==> src/rtl/vga_timing_gen_if.sv <==
// Bundle of the run control and all raster outputs of vga_timing_gen.
// The master side is the timing generator. The slave side is the consumer,
// that is, the pixel/colour pipeline and the DAC pin driver.
interface vga_timing_gen_if #(
  parameter int CNT_W   = 11,
  parameter int FRAME_W = 16
);
  logic               enable;
  logic               pix_ce;
  logic               hsync;
  logic               vsync;
  logic               video_on;
  logic [CNT_W-1:0]   pixel_x;
  logic [CNT_W-1:0]   pixel_y;
  logic               fetch_valid;
  logic [CNT_W-1:0]   fetch_x;
  logic [CNT_W-1:0]   fetch_y;
  logic               line_start;
  logic               frame_start;
  logic [FRAME_W-1:0] frame_count;

  modport master (
    input  enable,
    output pix_ce, hsync, vsync, video_on, pixel_x, pixel_y,
    output fetch_valid, fetch_x, fetch_y, line_start, frame_start, frame_count
  );

  modport slave (
    output enable,
    input  pix_ce, hsync, vsync, video_on, pixel_x, pixel_y,
    input  fetch_valid, fetch_x, fetch_y, line_start, frame_start, frame_count
  );
endinterface

==> src/rtl/vga_timing_gen.sv <==
// Programmable VGA raster timing generator.
// A clock divider produces one pixel tick every CLK_DIV clk cycles. On each tick
// the h/v raster counters advance. The fetch stage is registered from the current
// raster position. A FETCH_LEAD-deep delay line then produces the display-side
// outputs (sync, video_on, x/y), so a memory read issued from fetch_* lines up
// with the display outputs. Sync polarity is applied only at the last register.
module vga_timing_gen #(
  parameter int H_DISPLAY  = 640,
  parameter int H_FRONT    = 16,
  parameter int H_SYNC     = 96,
  parameter int H_BACK     = 48,
  parameter int V_DISPLAY  = 480,
  parameter int V_FRONT    = 10,
  parameter int V_SYNC     = 2,
  parameter int V_BACK     = 33,
  parameter int HSYNC_POL  = 0,
  parameter int VSYNC_POL  = 0,
  parameter int CLK_DIV    = 2,
  parameter int FETCH_LEAD = 2,
  parameter int CNT_W      = 11,
  parameter int FRAME_W    = 16
) (
  input  logic             clk,
  input  logic             rst_n,
  vga_timing_gen_if.master vga
);

  localparam int H_TOTAL = H_DISPLAY + H_FRONT + H_SYNC + H_BACK;
  localparam int V_TOTAL = V_DISPLAY + V_FRONT + V_SYNC + V_BACK;
  localparam int DIV_W   = (CLK_DIV > 1) ? $clog2(CLK_DIV) : 1;

  localparam logic [DIV_W-1:0] DIV_LAST = DIV_W'(CLK_DIV - 1);
  localparam logic [CNT_W-1:0] H_LAST   = CNT_W'(H_TOTAL - 1);
  localparam logic [CNT_W-1:0] V_LAST   = CNT_W'(V_TOTAL - 1);

  // Boundaries are one bit wider than the counters. A zero-porch raster
  // can then put the display width exactly at 2**CNT_W without overflow.
  localparam logic [CNT_W:0] H_DISP_X  = (CNT_W+1)'(H_DISPLAY);
  localparam logic [CNT_W:0] V_DISP_X  = (CNT_W+1)'(V_DISPLAY);
  localparam logic [CNT_W:0] HS_BEG_X  = (CNT_W+1)'(H_DISPLAY + H_FRONT);
  localparam logic [CNT_W:0] HS_END_X  = (CNT_W+1)'(H_DISPLAY + H_FRONT + H_SYNC);
  localparam logic [CNT_W:0] VS_BEG_X  = (CNT_W+1)'(V_DISPLAY + V_FRONT);
  localparam logic [CNT_W:0] VS_END_X  = (CNT_W+1)'(V_DISPLAY + V_FRONT + V_SYNC);

  localparam logic HS_ACT = (HSYNC_POL != 0);
  localparam logic VS_ACT = (VSYNC_POL != 0);

  // Reject parameter sets the counters or the delay line cannot represent.
  if (CLK_DIV < 1) begin : g_chk_div
    $error("vga_timing_gen: CLK_DIV must be >= 1");
  end
  if (FETCH_LEAD < 0 || FETCH_LEAD > 15) begin : g_chk_lead
    $error("vga_timing_gen: FETCH_LEAD must be in 0..15");
  end
  if ((H_TOTAL - 1) >= (1 << CNT_W) || (V_TOTAL - 1) >= (1 << CNT_W)) begin : g_chk_cnt
    $error("vga_timing_gen: CNT_W too narrow for H_TOTAL-1 / V_TOTAL-1");
  end

  // One raster position as it travels from the fetch stage to the display stage.
  // hs/vs are "in sync" flags. They carry no polarity.
  typedef struct packed {
    logic             hs;
    logic             vs;
    logic             vid;
    logic             h0;
    logic             v0;
    logic [CNT_W-1:0] x;
    logic [CNT_W-1:0] y;
  } stage_t;

  logic [DIV_W-1:0]   div_q, div_d;
  logic               tick;
  logic               pix_ce_q;
  logic [CNT_W-1:0]   h_q, h_d;
  logic [CNT_W-1:0]   v_q, v_d;
  stage_t             cur_s;
  stage_t             disp_in;

  logic               hsync_q;
  logic               vsync_q;
  logic               video_on_q;
  logic [CNT_W-1:0]   pixel_x_q;
  logic [CNT_W-1:0]   pixel_y_q;
  logic               line_start_q;
  logic               frame_start_q;
  logic [FRAME_W-1:0] frame_count_q;

  // Divider next state. tick marks the clk edge where the pixel tick takes effect.
  always_comb begin
    tick  = vga.enable && (div_q == DIV_LAST);
    div_d = div_q;
    if (vga.enable) begin
      div_d = tick ? '0 : div_q + 1'b1;
    end
  end

  // Divider state and the registered pix_ce pulse. The pulse drops as soon as enable drops.
  always_ff @(posedge clk or negedge rst_n) begin
    if (!rst_n) begin
      div_q    <= '0;
      pix_ce_q <= 1'b0;
    end else begin
      div_q    <= div_d;
      pix_ce_q <= tick;
    end
  end

  // Raster counter next state: h wraps at the end of a line and carries into v.
  always_comb begin
    h_d = h_q;
    v_d = v_q;
    if (tick) begin
      if (h_q == H_LAST) begin
        h_d = '0;
        v_d = (v_q == V_LAST) ? '0 : v_q + 1'b1;
      end else begin
        h_d = h_q + 1'b1;
      end
    end
  end

  // Raster counters.
  always_ff @(posedge clk or negedge rst_n) begin
    if (!rst_n) begin
      h_q <= '0;
      v_q <= '0;
    end else begin
      h_q <= h_d;
      v_q <= v_d;
    end
  end

  // Decode the current raster position into the stage record.
  always_comb begin
    cur_s     = '0;
    cur_s.vid = ({1'b0, h_q} < H_DISP_X) && ({1'b0, v_q} < V_DISP_X);
    cur_s.hs  = ({1'b0, h_q} >= HS_BEG_X) && ({1'b0, h_q} < HS_END_X);
    cur_s.vs  = ({1'b0, v_q} >= VS_BEG_X) && ({1'b0, v_q} < VS_END_X);
    cur_s.h0  = (h_q == '0);
    cur_s.v0  = (v_q == '0);
    cur_s.x   = cur_s.vid ? h_q : '0;
    cur_s.y   = cur_s.vid ? v_q : '0;
  end

  if (FETCH_LEAD > 0) begin : g_pipe
    stage_t pipe_q [FETCH_LEAD];

    // Fetch stage (element 0) followed by the look-ahead delay line. It is cleared to idle on reset.
    always_ff @(posedge clk or negedge rst_n) begin
      if (!rst_n) begin
        for (int i = 0; i < FETCH_LEAD; i++) begin
          pipe_q[i] <= '0;
        end
      end else if (tick) begin
        pipe_q[0] <= cur_s;
        for (int i = 1; i < FETCH_LEAD; i++) begin
          pipe_q[i] <= pipe_q[i-1];
        end
      end
    end

    assign disp_in         = pipe_q[FETCH_LEAD-1];
    assign vga.fetch_valid = pipe_q[0].vid;
    assign vga.fetch_x     = pipe_q[0].x;
    assign vga.fetch_y     = pipe_q[0].y;
  end else begin : g_nopipe
    // With no look-ahead the display registers are the fetch stage.
    assign disp_in         = cur_s;
    assign vga.fetch_valid = video_on_q;
    assign vga.fetch_x     = pixel_x_q;
    assign vga.fetch_y     = pixel_y_q;
  end

  // Display stage: applies polarity, produces the line/frame pulses and counts frames.
  always_ff @(posedge clk or negedge rst_n) begin
    if (!rst_n) begin
      hsync_q       <= ~HS_ACT;
      vsync_q       <= ~VS_ACT;
      video_on_q    <= 1'b0;
      pixel_x_q     <= '0;
      pixel_y_q     <= '0;
      line_start_q  <= 1'b0;
      frame_start_q <= 1'b0;
      frame_count_q <= '0;
    end else begin
      line_start_q  <= 1'b0;
      frame_start_q <= 1'b0;
      if (tick) begin
        hsync_q       <= disp_in.hs ? HS_ACT : ~HS_ACT;
        vsync_q       <= disp_in.vs ? VS_ACT : ~VS_ACT;
        video_on_q    <= disp_in.vid;
        pixel_x_q     <= disp_in.x;
        pixel_y_q     <= disp_in.y;
        line_start_q  <= disp_in.h0;
        frame_start_q <= disp_in.h0 && disp_in.v0;
        if (disp_in.h0 && disp_in.v0) begin
          frame_count_q <= frame_count_q + 1'b1;
        end
      end
    end
  end

  assign vga.pix_ce      = pix_ce_q;
  assign vga.hsync       = hsync_q;
  assign vga.vsync       = vsync_q;
  assign vga.video_on    = video_on_q;
  assign vga.pixel_x     = pixel_x_q;
  assign vga.pixel_y     = pixel_y_q;
  assign vga.line_start  = line_start_q;
  assign vga.frame_start = frame_start_q;
  assign vga.frame_count = frame_count_q;

endmodule

==> src/flat_wrapper.sv <==
// flat-port wrapper written by rule: the top's interface ports become plain ports
module vga_timing_gen_flat 
#(
  parameter int H_DISPLAY  = 640,
  parameter int H_FRONT    = 16,
  parameter int H_SYNC     = 96,
  parameter int H_BACK     = 48,
  parameter int V_DISPLAY  = 480,
  parameter int V_FRONT    = 10,
  parameter int V_SYNC     = 2,
  parameter int V_BACK     = 33,
  parameter int HSYNC_POL  = 0,
  parameter int VSYNC_POL  = 0,
  parameter int CLK_DIV    = 2,
  parameter int FETCH_LEAD = 2,
  parameter int CNT_W      = 11,
  parameter int FRAME_W    = 16
)
  (clk, rst_n, vga_enable, vga_pix_ce, vga_hsync, vga_vsync, vga_video_on, vga_pixel_x, vga_pixel_y, vga_fetch_valid, vga_fetch_x, vga_fetch_y, vga_line_start, vga_frame_start, vga_frame_count);
  vga_timing_gen_if #(.CNT_W(CNT_W), .FRAME_W(FRAME_W)) vga_i ();
  input  logic clk;
  input  logic rst_n;
  input wire logic [$bits(vga_i.enable)-1:0] vga_enable;
  output wire logic [$bits(vga_i.pix_ce)-1:0] vga_pix_ce;
  output wire logic [$bits(vga_i.hsync)-1:0] vga_hsync;
  output wire logic [$bits(vga_i.vsync)-1:0] vga_vsync;
  output wire logic [$bits(vga_i.video_on)-1:0] vga_video_on;
  output wire logic [$bits(vga_i.pixel_x)-1:0] vga_pixel_x;
  output wire logic [$bits(vga_i.pixel_y)-1:0] vga_pixel_y;
  output wire logic [$bits(vga_i.fetch_valid)-1:0] vga_fetch_valid;
  output wire logic [$bits(vga_i.fetch_x)-1:0] vga_fetch_x;
  output wire logic [$bits(vga_i.fetch_y)-1:0] vga_fetch_y;
  output wire logic [$bits(vga_i.line_start)-1:0] vga_line_start;
  output wire logic [$bits(vga_i.frame_start)-1:0] vga_frame_start;
  output wire logic [$bits(vga_i.frame_count)-1:0] vga_frame_count;
  assign vga_i.enable = vga_enable;
  assign vga_pix_ce = vga_i.pix_ce;
  assign vga_hsync = vga_i.hsync;
  assign vga_vsync = vga_i.vsync;
  assign vga_video_on = vga_i.video_on;
  assign vga_pixel_x = vga_i.pixel_x;
  assign vga_pixel_y = vga_i.pixel_y;
  assign vga_fetch_valid = vga_i.fetch_valid;
  assign vga_fetch_x = vga_i.fetch_x;
  assign vga_fetch_y = vga_i.fetch_y;
  assign vga_line_start = vga_i.line_start;
  assign vga_frame_start = vga_i.frame_start;
  assign vga_frame_count = vga_i.frame_count;
  vga_timing_gen #(.H_DISPLAY(H_DISPLAY), .H_FRONT(H_FRONT), .H_SYNC(H_SYNC), .H_BACK(H_BACK), .V_DISPLAY(V_DISPLAY), .V_FRONT(V_FRONT), .V_SYNC(V_SYNC), .V_BACK(V_BACK), .HSYNC_POL(HSYNC_POL), .VSYNC_POL(VSYNC_POL), .CLK_DIV(CLK_DIV), .FETCH_LEAD(FETCH_LEAD), .CNT_W(CNT_W), .FRAME_W(FRAME_W)) u_core (.clk(clk), .rst_n(rst_n), .vga(vga_i));
endmodule
==> config.mk <==
export PLATFORM = asap7
export DESIGN_NAME = vga_timing_gen_flat
export DESIGN_NICKNAME = d
export VERILOG_FILES = /design/src/rtl/vga_timing_gen_if.sv /design/src/rtl/vga_timing_gen.sv /design/src/flat_wrapper.sv
export SDC_FILE = /design/constraint.sdc
export NUM_CORES = 1
export LEC_CHECK = 0
export ABC_AREA = 0
export BUFFER_PORTS_ARGS = -buffer_cell BUFx4_ASAP7_75t_R
export CAP_MARGIN = 20
export CORE_ASPECT_RATIO = 0.9
export CORE_MARGIN = 3
export CORE_UTILIZATION = 45
export CORNER = TC
export DETAILED_ROUTE_END_ITERATION = 8
export PLACE_DENSITY = 0.66
export RECOVER_POWER = 100
export SETUP_SLACK_MARGIN = 40.0
export SYNTH_ARGS = -nofsm -noshare
export SYNTH_HDL_FRONTEND = slang
export SYNTH_SLANG_ARGS = --single-unit
==> constraint.sdc <==
# times in ps, capacitances in fF
create_clock -name clk -period 770 [get_ports clk]
set_clock_uncertainty 10 [all_clocks]
set_input_delay 115.5 -clock clk [delete_from_list [all_inputs] [get_ports clk]]
set_output_delay 115.5 -clock clk [all_outputs]
set_load 0.5 [all_outputs]
# ---- Word level (Yosys, flattened, before mapping)
# Cells that the tools add are included.
dict set report totals {
  regBits 121
  output_inout_bits 67
  elab_cells 56
}
dict set report classes {
  add_sub_neg 4
  n_lt_le_gt_ge 6
  eq_ne 2
  mux 9
  n_reduce_logical 9
}
# op n
set ops {}
lappend ops {{11-bit two-way mux} 4}
lappend ops {{11-bit by 1-bit adder with 11-bit output, second input constant} 2}
lappend ops {{11-bit by 10-bit equality test with 1-bit output, second input constant} 2}
lappend ops {{11-bit zero test} 2}
lappend ops {{11-bit by 10-bit < comparator with 1-bit output, second input constant} 2}
lappend ops {{11-bit by 9-bit < comparator with 1-bit output, second input constant} 2}
lappend ops {{16-bit by 1-bit adder with 16-bit output, second input constant} 1}
lappend ops {{11-bit by 10-bit >= comparator with 1-bit output, second input constant} 1}
lappend ops {{11-bit by 9-bit >= comparator with 1-bit output, second input constant} 1}
lappend ops {{1-bit logical AND} 5}
lappend ops {{1-bit two-way mux} 5}
lappend ops {{2-bit AND reduction} 2}
lappend ops {{1-bit adder, second input constant} 1}

# ---- Depth between registers and ports, before layout
# Gate-level depths: netlist (run 1).
dict set report depth {
  ltp_word 3
  ltp_mapped 8
  mapped_depth_nobuf 6
}

# ---- Worst setup path before layout (run 1)
# No wires, ideal clock.
dict set report synth_timing {
  path_kind {input to register}
  startpoint {input vga_enable}
  endpoint {register u_core.frame_count_q[15] (netlist: u_core.vga.frame_count[15])}
  setup_ps 24.0
  arrival_ps 329.6
  required_ps 736.0
  setup_slack_ps 406.3
  cell_stages 7
  path_buffers 2
  cell_sequence {INVx3 OR5x1 BUFx3 OR5x1 BUFx6f OR5x1 XNOR2x1}
}
dict set report synth_between {
  elab_chain_len 2
}
# item line
set synth_lines {}
lappend synth_lines {{from (decl)} flat_wrapper.sv:23} ;# input wire logic [$bits(vga_i.enable)-1:0] vga_enable;
lappend synth_lines {{1-bit logical AND} vga_timing_gen.sv:90} ;# tick = vga.enable && (div_q == DIV_LAST);
lappend synth_lines {{2-bit AND reduction (no source line)} n/a}
lappend synth_lines {{to (signal assigned)} vga_timing_gen.sv:197} ;# frame_count_q <= frame_count_q + 1'b1;
lappend synth_lines {{to (decl)} vga_timing_gen.sv:86} ;# logic [FRAME_W-1:0] frame_count_q;
# Every way passes these cells.
# A chain may end at the register's enable or synchronous reset.

# ---- Worst setup path in the final report (run 1)
dict set report layout_timing {
  startpoint {register u_core.div_q}
  endpoint {register u_core.g_pipe.pipe_q, in the netlist u_core.vga.fetch_x[8]}
}
dict set report layout_between {
  elab_chain_len 1
}
# item line
set layout_lines {}
lappend layout_lines {{from (decl)} vga_timing_gen.sv:71} ;# logic [DIV_W-1:0] div_q, div_d;
lappend layout_lines {{from (signal assigned)} vga_timing_gen.sv:103} ;# div_q <= div_d;
lappend layout_lines {{1-bit logical AND} vga_timing_gen.sv:90}
lappend layout_lines {{to (signal, indexed assignment)} vga_timing_gen.sv:157} ;# pipe_q[i] <= pipe_q[i-1];
lappend layout_lines {{to (decl)} vga_timing_gen.sv:146} ;# stage_t pipe_q [FETCH_LEAD];
# Every way passes these cells.

==> results of run 1 <==
## sequential cells by signal, indices dropped and copies added, names as in the netlist, 4 cells and up
register	flops
u_core.vga.fetch_y	9
u_core.h_q	11
u_core.v_q	11
u_core.disp_in	24
u_core.vga.pixel_y	9
u_core.vga.pixel_x	10
u_core.vga.fetch_x	10
u_core.vga.frame_count	16
u_core.g_pipe.pipe_q	4
## how the worst max path moves through the flow
stage	start	to	slack (ps)	cells past startpoint
6_report	u_core.div_q	u_core.vga.fetch_x[8]	344	6
5_1_grt	u_core.div_q	u_core.vga.fetch_y[8]	322	6
4_1_cts	u_core.div_q	u_core.vga.fetch_y[1]	328	6
3_5_place_dp	vga_enable	u_core.vga.fetch_y[1]	304	6
3_3_place_gp	vga_enable	u_core.vga.fetch_x[8]	310	6
2_1_floorplan	vga_enable	u_core.vga.frame_count[15]	406	7
## report_power, final
part / switching, µW / internal [µW] / total, µW
logic: 90.6 / 129 / 219
registers: 51.1 / 239 / 291
clock network: 57.7 / 34.6 / 92.3
## cell usage after synthesis (7+ instances only)
cell type | n | area share, %
XOR2x2_ASAP7_75t_R | 11 | 2.4
AND2x2_ASAP7_75t_R | 7 | 0.82
OAI22x1_ASAP7_75t_R | 16 | 3.1
OR4x1_ASAP7_75t_R | 11 | 1.5
XNOR2x2_ASAP7_75t_R | 15 | 3.2
DFFASRHQNx1_ASAP7_75t_R | 112 | 57
INVx1_ASAP7_75t_R | 73 | 4.3
OR3x1_ASAP7_75t_R | 22 | 2.6
AND4x1_ASAP7_75t_R | 7 | 0.96
OAI21x1_ASAP7_75t_R | 10 | 1.6
NAND2x1_ASAP7_75t_R | 50 | 5.9
OA21x2_ASAP7_75t_R | 46 | 6.3
BUFx2_ASAP7_75t_R | 46 | 4.5
## per-layer routing
metal / vias to the layer above / share of wire, %
M7: - / 0
M6: 0 / 0
M5: 0 / 4.5
M4: 58 / 7.3
M3: 230 / 48
M2: 2467 / 40
M1: 1641 / -
## cell usage in the layout, fill, tap and decap left out
cell,netlist,layout
XNOR2x2_ASAP7_75t_R,15,15
BUFx4_ASAP7_75t_R,0,71
AO32x1_ASAP7_75t_R,5,5
INVx5_ASAP7_75t_R,0,1
AND4x1_ASAP7_75t_R,7,7
OAI21x1_ASAP7_75t_R,10,10
AOI21x1_ASAP7_75t_R,3,3
AND5x1_ASAP7_75t_R,1,1
NOR3x1_ASAP7_75t_R,1,1
DFFASRHQNx1_ASAP7_75t_R,112,112
OR4x1_ASAP7_75t_R,11,11
OR5x1_ASAP7_75t_R,6,6
AND3x1_ASAP7_75t_R,5,5
XOR2x2_ASAP7_75t_R,11,11
BUFx2_ASAP7_75t_R,46,3
INVx3_ASAP7_75t_R,1,3
BUFx8_ASAP7_75t_R,0,1
NAND2x1_ASAP7_75t_R,50,50
AND2x2_ASAP7_75t_R,7,7
AOI22x1_ASAP7_75t_R,1,1
INVx4_ASAP7_75t_R,0,2
OA21x2_ASAP7_75t_R,46,46
INVx6_ASAP7_75t_R,0,1
OA211x2_ASAP7_75t_R,1,1
XNOR2x1_ASAP7_75t_R,2,2
TIELOx1_ASAP7_75t_R,1,6
AO21x1_ASAP7_75t_R,2,2
TIEHIx1_ASAP7_75t_R,1,112
OR3x1_ASAP7_75t_R,22,22
OR2x2_ASAP7_75t_R,4,4
NOR2x1_ASAP7_75t_R,4,4
OAI22x1_ASAP7_75t_R,16,16
INVx1_ASAP7_75t_R,73,72
BUFx10_ASAP7_75t_R,0,1
## stage by stage
step                cell area (µm²)  hold slack (ps)  power [µW]  worst slack (ps)
finish                         86.7             45.8         602               344
global route                   86.7             47.1         627               322
floorplan                      79.7             44.4         450               406
detailed placement             85.0             47.1         519               304
CTS                            86.8             46.2         607               328
global placement               85.0             47.1         515               310
## logic make-up after synthesis
kind of cell / synth area share [%]
buffers and inverters: 9.57
AND/OR/NAND/NOR: 14.6
flip-flops: 56.9
AO/OA/AOI/OAI: 12.8
XOR/XNOR: 6.06
other: 0.117
## layout make-up
type / instances / area (µm²)
Clock buffer: 11 / 1.30
Clock inverter: 5 / 0.467
Fill cell: 834 / 73.6
Inverter: 74 / 3.30
Multi-Input combinational cell: 230 / 24.9
Sequential cell: 112 / 42.5
Tap cell: 88 / 2.57
Tie cell: 118 / 5.16
Timing Repair Buffer: 65 / 6.55
==> results.txt, run 1 <==
- The flow ran to the end, but the final reports show violations.
* Failing checks: slew limit
- Static leakage power: 0.0537 µW
* Post-layout min period: 426 ps
* Hold-critical path depth: 1
- Synth unique cells: 30
- Cell count after synthesis: 468
* Via count normalized by instance count: 6.25
* Final period util: 55.4%
* M2 wire length: 535 µm
- In this run, CTS created clock tree buffers numbering 9.
- Length in cells of the worst reg-to-reg path: 6
- The most numerous cell type found on the critical path is NAND2x1_ASAP7_75t_R.
- Highest attainable clock frequency: 2350 MHz
- The post-route netlist has 27.2% of its cells at a drive strength greater than 1.
* Worst vdd rail ir drop: 0.00167 V
- Drt first-iter violations: 74
- Remaining antenna violation count: 0
* Final RePlAce weighted congestion: 0.573
- The critical path in this run is classified as reg2reg.
* Number of buffers inserted to repair setup after CTS: 0
* Kind of cell adding the most delay to the critical path: simple AND/OR/NAND/NOR gates
* Gr busiest metal: M2
- The tree built by TritonCTS fans out to 112 sinks.
- Maximum number of pins on one net before global-route repair: 86
- M4 track demand over resource in global routing: 1.40%
* Number of warnings issued by yosys: 1
* Final-report max-slew violation count: 86
* Global Route M2 Usage: 10.2%
- After detailed routing, the total wire length is 1.35 mm.
* Worst Path Required: 806 ps
- Clock Latency Late Sink: 69 ps
* Power density over the cells: 6940 nW/µm²
- Setup crit start kind: flop
- Data arrives at the worst endpoint at 462 ps.
* Class of the tightest hold or removal check: reg2reg
* DR vias: 4,396
- After detailed routing, the average wire length per cell comes to 1.92 µm.
- Across every metal layer, demand over resource in global routing totals 4.64%.
- The floorplan step set the die width to 19.6 µm.
- Cells fill 54.1% of the core in the end.
- Hold Crit Endpoint: u_core.g_pipe.pipe_q[53]
- Area of the core region: 160 µm²
- The number of placed instances, taps included, is 687.
* Diode insertion count for antenna repair: 0
* Flip-flop and latch count after synthesis: 112
- The largest single stage delay on the critical path is 86 ps.
* Amount of wire on M4 after detailed routing: 99 µm
- Slew Limit Headroom: -19.8%
- For this design, the slowest cell found on the critical path is DFFASRHQNx1_ASAP7_75t_R.
* Highest fanout seen on the critical path: 65
- Async set-or-reset flop fraction in the synthesized netlist: 100%
* Total DRC errors in the routed layout: 0
- R2R Setup Slk: 344 ps
- The worst setup path is captured at a flop.
- Height of the die: 18.2 µm
- Overflow after GRT: 0
* Slew of the pin with the lowest slew margin: 383 ps
* Final instance count without filler cells: 703
- HPWL after DPL: 1.02 mm
* Post-synth top flop: DFFASRHQNx1_ASAP7_75t_R
* Number of I/O port buffers: 63
- Unrepaired setup endpoints after global routing: false
- Clock transition time at the flip-flop clock pins of the worst setup and hold paths: 32 ps
- 1st-pass router iterations: 4
- Number of gates resized after CTS: 0
* Count of endpoints failing hold in the final timing report: 0
* Max H-tree Level: 3
- Max_cap viols: 0
- Hold path start: u_core.g_pipe.pipe_q[53]
- Setup violations remaining at the end of the flow were counted as 0.
- TritonCTS built the clock tree.
- Via count of the first global-routing pass: 4,002
* Buffer cell driving the clock tree root: BUFx4_ASAP7_75t_R
- The longest clock path from root to sink contains 2 buffers.
* Count of hold-fix buffers inserted at cts: 0
- Site Rows: 44
* FF-to-FF End: u_core.vga.fetch_x[8]
- After routing, the total negative slack on setup checks comes to 0 ps.
- I/O pin cnt: 70
- Wire segments on M3 add up to 653 µm in the final route.
* Critical path cell sequence: INVx1 > NAND2x1 > INVx3 > AND5x1 > NAND2x1 > OAI22x1
* Crit path buf inv count: 2
- For this configuration, the core starts out at a cell density of 46.5%.
* Layout-stage area growth over the synthesis result: 16.2%
- Synthesized area: 74.6 µm²
- Sequential share of the synthesized area: 56.9%
- The floorplan step defined a die boundary enclosing 357 µm².
- After synthesis, the mean cell area works out to 0.159 µm².
- The net count of the finished layout is 613.
* Reg2reg start: u_core.div_q
- M3 track demand over resource in global routing: 9.19%
- First-pass GRT wire length: 2.12 mm
Note: power is estimated with default switching activity, not from simulation.
==> inputs of run 2 (changes only) <==
ABC_AREA = 1   (was 0)
PLACE_DENSITY = 0.68   (was 0.66)
clock period = 370 ps   (was 770 ps; I/O delays follow)
==> run 2 against run 1 <==
Net effect: the run now ends clean; first-iteration DRC count up 28%; clock power up 110%; sequential share of layout area down 5.0 points; via count up 15%; area after synthesis up 12%; wire length up 15%; critical path depth down 1; maximum frequency up 31%; hold slack worse by 38 ps; non-clock buffer count up 7.
==> results.txt, run 2 <==
- The flow ran to the end, and the final reports show no timing, DRC or antenna violations.
* Power density over the cells: 6710 nW/µm²
* Worst-case setup margin in the final layout: 45.5 ps
* Post-detailed-routing wire length: 1.55 mm
- Setup TNS Final: 0 ps
- After layout, the worst path uses 87.7% of the clock period.
* Buffer cell driving the clock tree root: BUFx4_ASAP7_75t_R
* Max clock buf depth: 2
- CTS tree: done
- Flip-flop and latch count after synthesis: 112
* Post-synth top flop: DFFASRHQNx1_ASAP7_75t_R
- DIE WIDTH: 20.4 µm
- HPWL after DPL: 1.19 mm
* Critical Path End Type: flop
* Launch point of the worst path: u_core.div_q
* Clock net sink count: 112
- The critical path crosses 5 cells after its start point.
- The initial utilization of the core area, before any placement, comes to 47.0%.
* Worst vdd rail ir drop: 0.00347 V
- After detailed routing, the number of vias per cell comes to 6.18.
* Cell with the biggest individual delay on the critical path: DFFASRHQNx1_ASAP7_75t_R
- Counting instances in the post-synthesis netlist gives the leading cell types as DFFASRHQNx1_ASAP7_75t_R (112), INVx1_ASAP7_75t_R (86), NOR2x1_ASAP7_75t_R (81).
- Clock-pin slew was measured on the worst setup and hold paths at 32 ps.
- Setup slack on the worst reg-to-reg path comes out at 46 ps.
* Cells taking the most area after synthesis: DFFASRHQNx1_ASAP7_75t_R (51%), NOR2x1_ASAP7_75t_R (8.5%), OAI21x1_ASAP7_75t_R (5.7%)
* Share of Yosys cell area claimed by the top area cell type: 50.8%
- The layout has 944 filler cells.
* Overflow after GRT: 0
- I/O pin cnt: 70
- Detailed routing inserted a total of 5,037 vias.
- Fraction of final layout cells sized beyond drive strength 1: 18.8%
- Global routing used 4.92% of the available tracks across all layers.
- After detailed routing, the average wire length per cell comes to 1.90 µm.
- Critical path cell sequence: NOR2x2 > INVx3 > BUFx10 > OR3x1 > OAI22x1
- Synthesized area: 83.5 µm²
- Layout-stage area growth over the synthesis result: 15.8%
* 1st-pass router iterations: 4
* Number of warnings issued by yosys: 1
- Synthesis instantiated 33 different standard cells from the library.
- Final-report max-slew violation count: 0
- Across the run, the number of max-cap violations was 0.
- Critical path endpoint: u_core.g_pipe.pipe_q[53]
- Setup-failing EPs final: 0
* Maximum single-stage delay on the critical path: 82 ps
* Kind of cell adding the most delay to the critical path: simple AND/OR/NAND/NOR gates
- Site Rows: 46
- The number of buffers and inverters on the critical path is 2.
- The worst setup path is of the reg2reg kind.
* Most area-hungry cell type in the Yosys netlist: DFFASRHQNx1_ASAP7_75t_R
* Post-Route Utilization: 54.4%
- The number of hold-slack violations in the final timing report came to 0.
- STA classifies the critical path startpoint as a flop.
- Max H-tree Level: 3
* Sequential share of the synthesized area: 50.8%
* Class of the tightest hold or removal check: in2reg
* Worst Path Required: 411 ps
- From bottom edge to top edge, the die measures 18.9 µm.
- Flip-flop count of the largest register, all copies and words added: 24
- Total DRC errors in the routed layout: 0
- Final hold analysis gives a worst-case slack of 8.13 ps.
- The cell count after synthesis came out at 564.
- The worst register-to-register path begins at u_core.div_q.
- In this run the static leakage power is 0.0708 µW.
* Highest attainable clock frequency: 3080 MHz
- Number of nets at the end of the flow: 721
* Maximum number of pins on one net before global-route repair: 64
- Setup repair after global routing left no endpoint under its margin.
- Once detail routing completed, the nets flagged for antenna violations numbered 0.
* Length in cells of the worst reg-to-reg path: 5
- Drt first-iter violations: 95
- The clock period could shrink to 324 ps.
- Slew Limit Headroom: 6.79%
- Each instance of the synthesized netlist takes up on average 0.148 µm².
* Diode insertion count for antenna repair: 0
- At the pin with the least slew margin, the transition time is 298 ps.
* Top library cells by usage in the layout, fill and taps aside: DFFASRHQNx1_ASAP7_75t_R (112), TIEHIx1_ASAP7_75t_R (112), INVx1_ASAP7_75t_R (88)
- Of all flip-flops after synthesis, the portion carrying an async set or reset was 100%.
* CTS buffer count: 9
* Worst slack, placed: 55.2 ps
- Overall die area: 385 µm²
- Final RePlAce weighted congestion: 0.546
* Via count of the first global-routing pass: 4,642
- By instance count, the leading cell after synthesis is DFFASRHQNx1_ASAP7_75t_R.
- First-pass GRT wire length: 2.48 mm
- Area of the core region: 178 µm²
* Clock Latency Late Sink: 71 ps
- Number of I/O port buffers: 63
- In this run the critical register-to-register path is captured at u_core.g_pipe.pipe_q[53].
- Highest fanout seen on the critical path: 63
- For the worst setup path, the data arrival time is 365 ps.
==> run 2: cell types whose count changed after synthesis, moves of 9 or more <==
cell,change
NOR2x1_ASAP7_75t_R,+77
AO21x1_ASAP7_75t_R,+49
OA21x2_ASAP7_75t_R,-40
OAI21x1_ASAP7_75t_R,+31
OR3x1_ASAP7_75t_R,-19
OAI22x1_ASAP7_75t_R,-15
BUFx2_ASAP7_75t_R,-13
INVx1_ASAP7_75t_R,+13
XNOR2x2_ASAP7_75t_R,-12
NAND2x1_ASAP7_75t_R,-11
NAND3x1_ASAP7_75t_R,+11
OR4x1_ASAP7_75t_R,-11
AND3x1_ASAP7_75t_R,+9
==> run 2: worst min path at each step <==
stage                               endpoint  cells past startpoint                from  slack (ps)
after floorplan             u_core.vga.hsync                      0               rst_n          19
final                           u_core.div_q                      2          vga_enable           8
after global routing            u_core.div_q                      2          vga_enable           2
after global placement    u_core.disp_in[26]                      1  u_core.disp_in[26]          47
after detailed placement  u_core.disp_in[26]                      1  u_core.disp_in[26]          47
after CTS                       u_core.div_q                      2          vga_enable           6
==> run 2: per-layer routing <==
metal,GRT usage (%),up-vias,wire [µm],share of wire (%)
M1,-,1909,-,-
M2,11.6,2834,626,40
M3,9.71,242,759,49
M4,1.74,52,134,8.7
M5,0.846,0,28,1.8
M6,0,0,0,0
M7,0,-,0,0
==> run 2: worst reg2reg max path, stage delays in order, from the launching register on <==
cell,delay [ps]
DFFASRHQNx1_ASAP7_75t_R,82
NOR2x2_ASAP7_75t_R,40
INVx3_ASAP7_75t_R,36
BUFx10_ASAP7_75t_R,43
OR3x1_ASAP7_75t_R,83
OAI22x1_ASAP7_75t_R,14
==> run 2: kinds of logic (layout without fill, tap and decap cells) <==
group           after synthesis  count (layout)  synth area share (%)
simple gates                184             184                  22.3
other cells                   2             118                 0.105
flops                       112             112                  50.8
buf+inv                     137             180                  9.45
xor+xnor                     21              21                  4.07
compound gates              108             108                  13.2
==> run 2: layout make-up <==
type | instances | area, µm² | area share [%]
Timing Repair Buffer | 72 | 7.19 | 7.43
Multi-Input combinational cell | 313 | 32.7 | 33.9
Clock inverter | 5 | 1.12 | 1.16
Clock buffer | 11 | 1.20 | 1.24
Tap cell | 92 | 2.68 | 2.77
Sequential cell | 112 | 42.5 | 43.9
Inverter | 92 | 4.13 | 4.27
Tie cell | 118 | 5.16 | 5.34
==> run 2: report_power, final <==
part / total (µW) / internal (µW) / leakage [µW] / switching, µW
Combinational: 163 / 57.9 / 0.0515 / 105
Sequential: 295 / 258 / 0.0172 / 37.3
Clock: 191 / 67.5 / 0.00212 / 123
Total: 649 / 384 / 0.0708 / 265
==> run 2: stage by stage <==
stage | instances | total power (µW) | cell area (µm²)
floorplan | 680 | 441 | 88.6
global placement | 796 | 467 | 94.7
finish | 815 | 649 | 96.7
detailed placement | 796 | 470 | 94.7
CTS | 813 | 657 | 97.0
global route | 815 | 676 | 96.7
==> run 2: what timing repair did <==
action,4_1_cts,5_1_grt
resized for setup,0,0
endpoints found under the setup margin,0,1
setup buffers,0,1
endpoints found under the hold margin,6,4
hold buffers,1,1
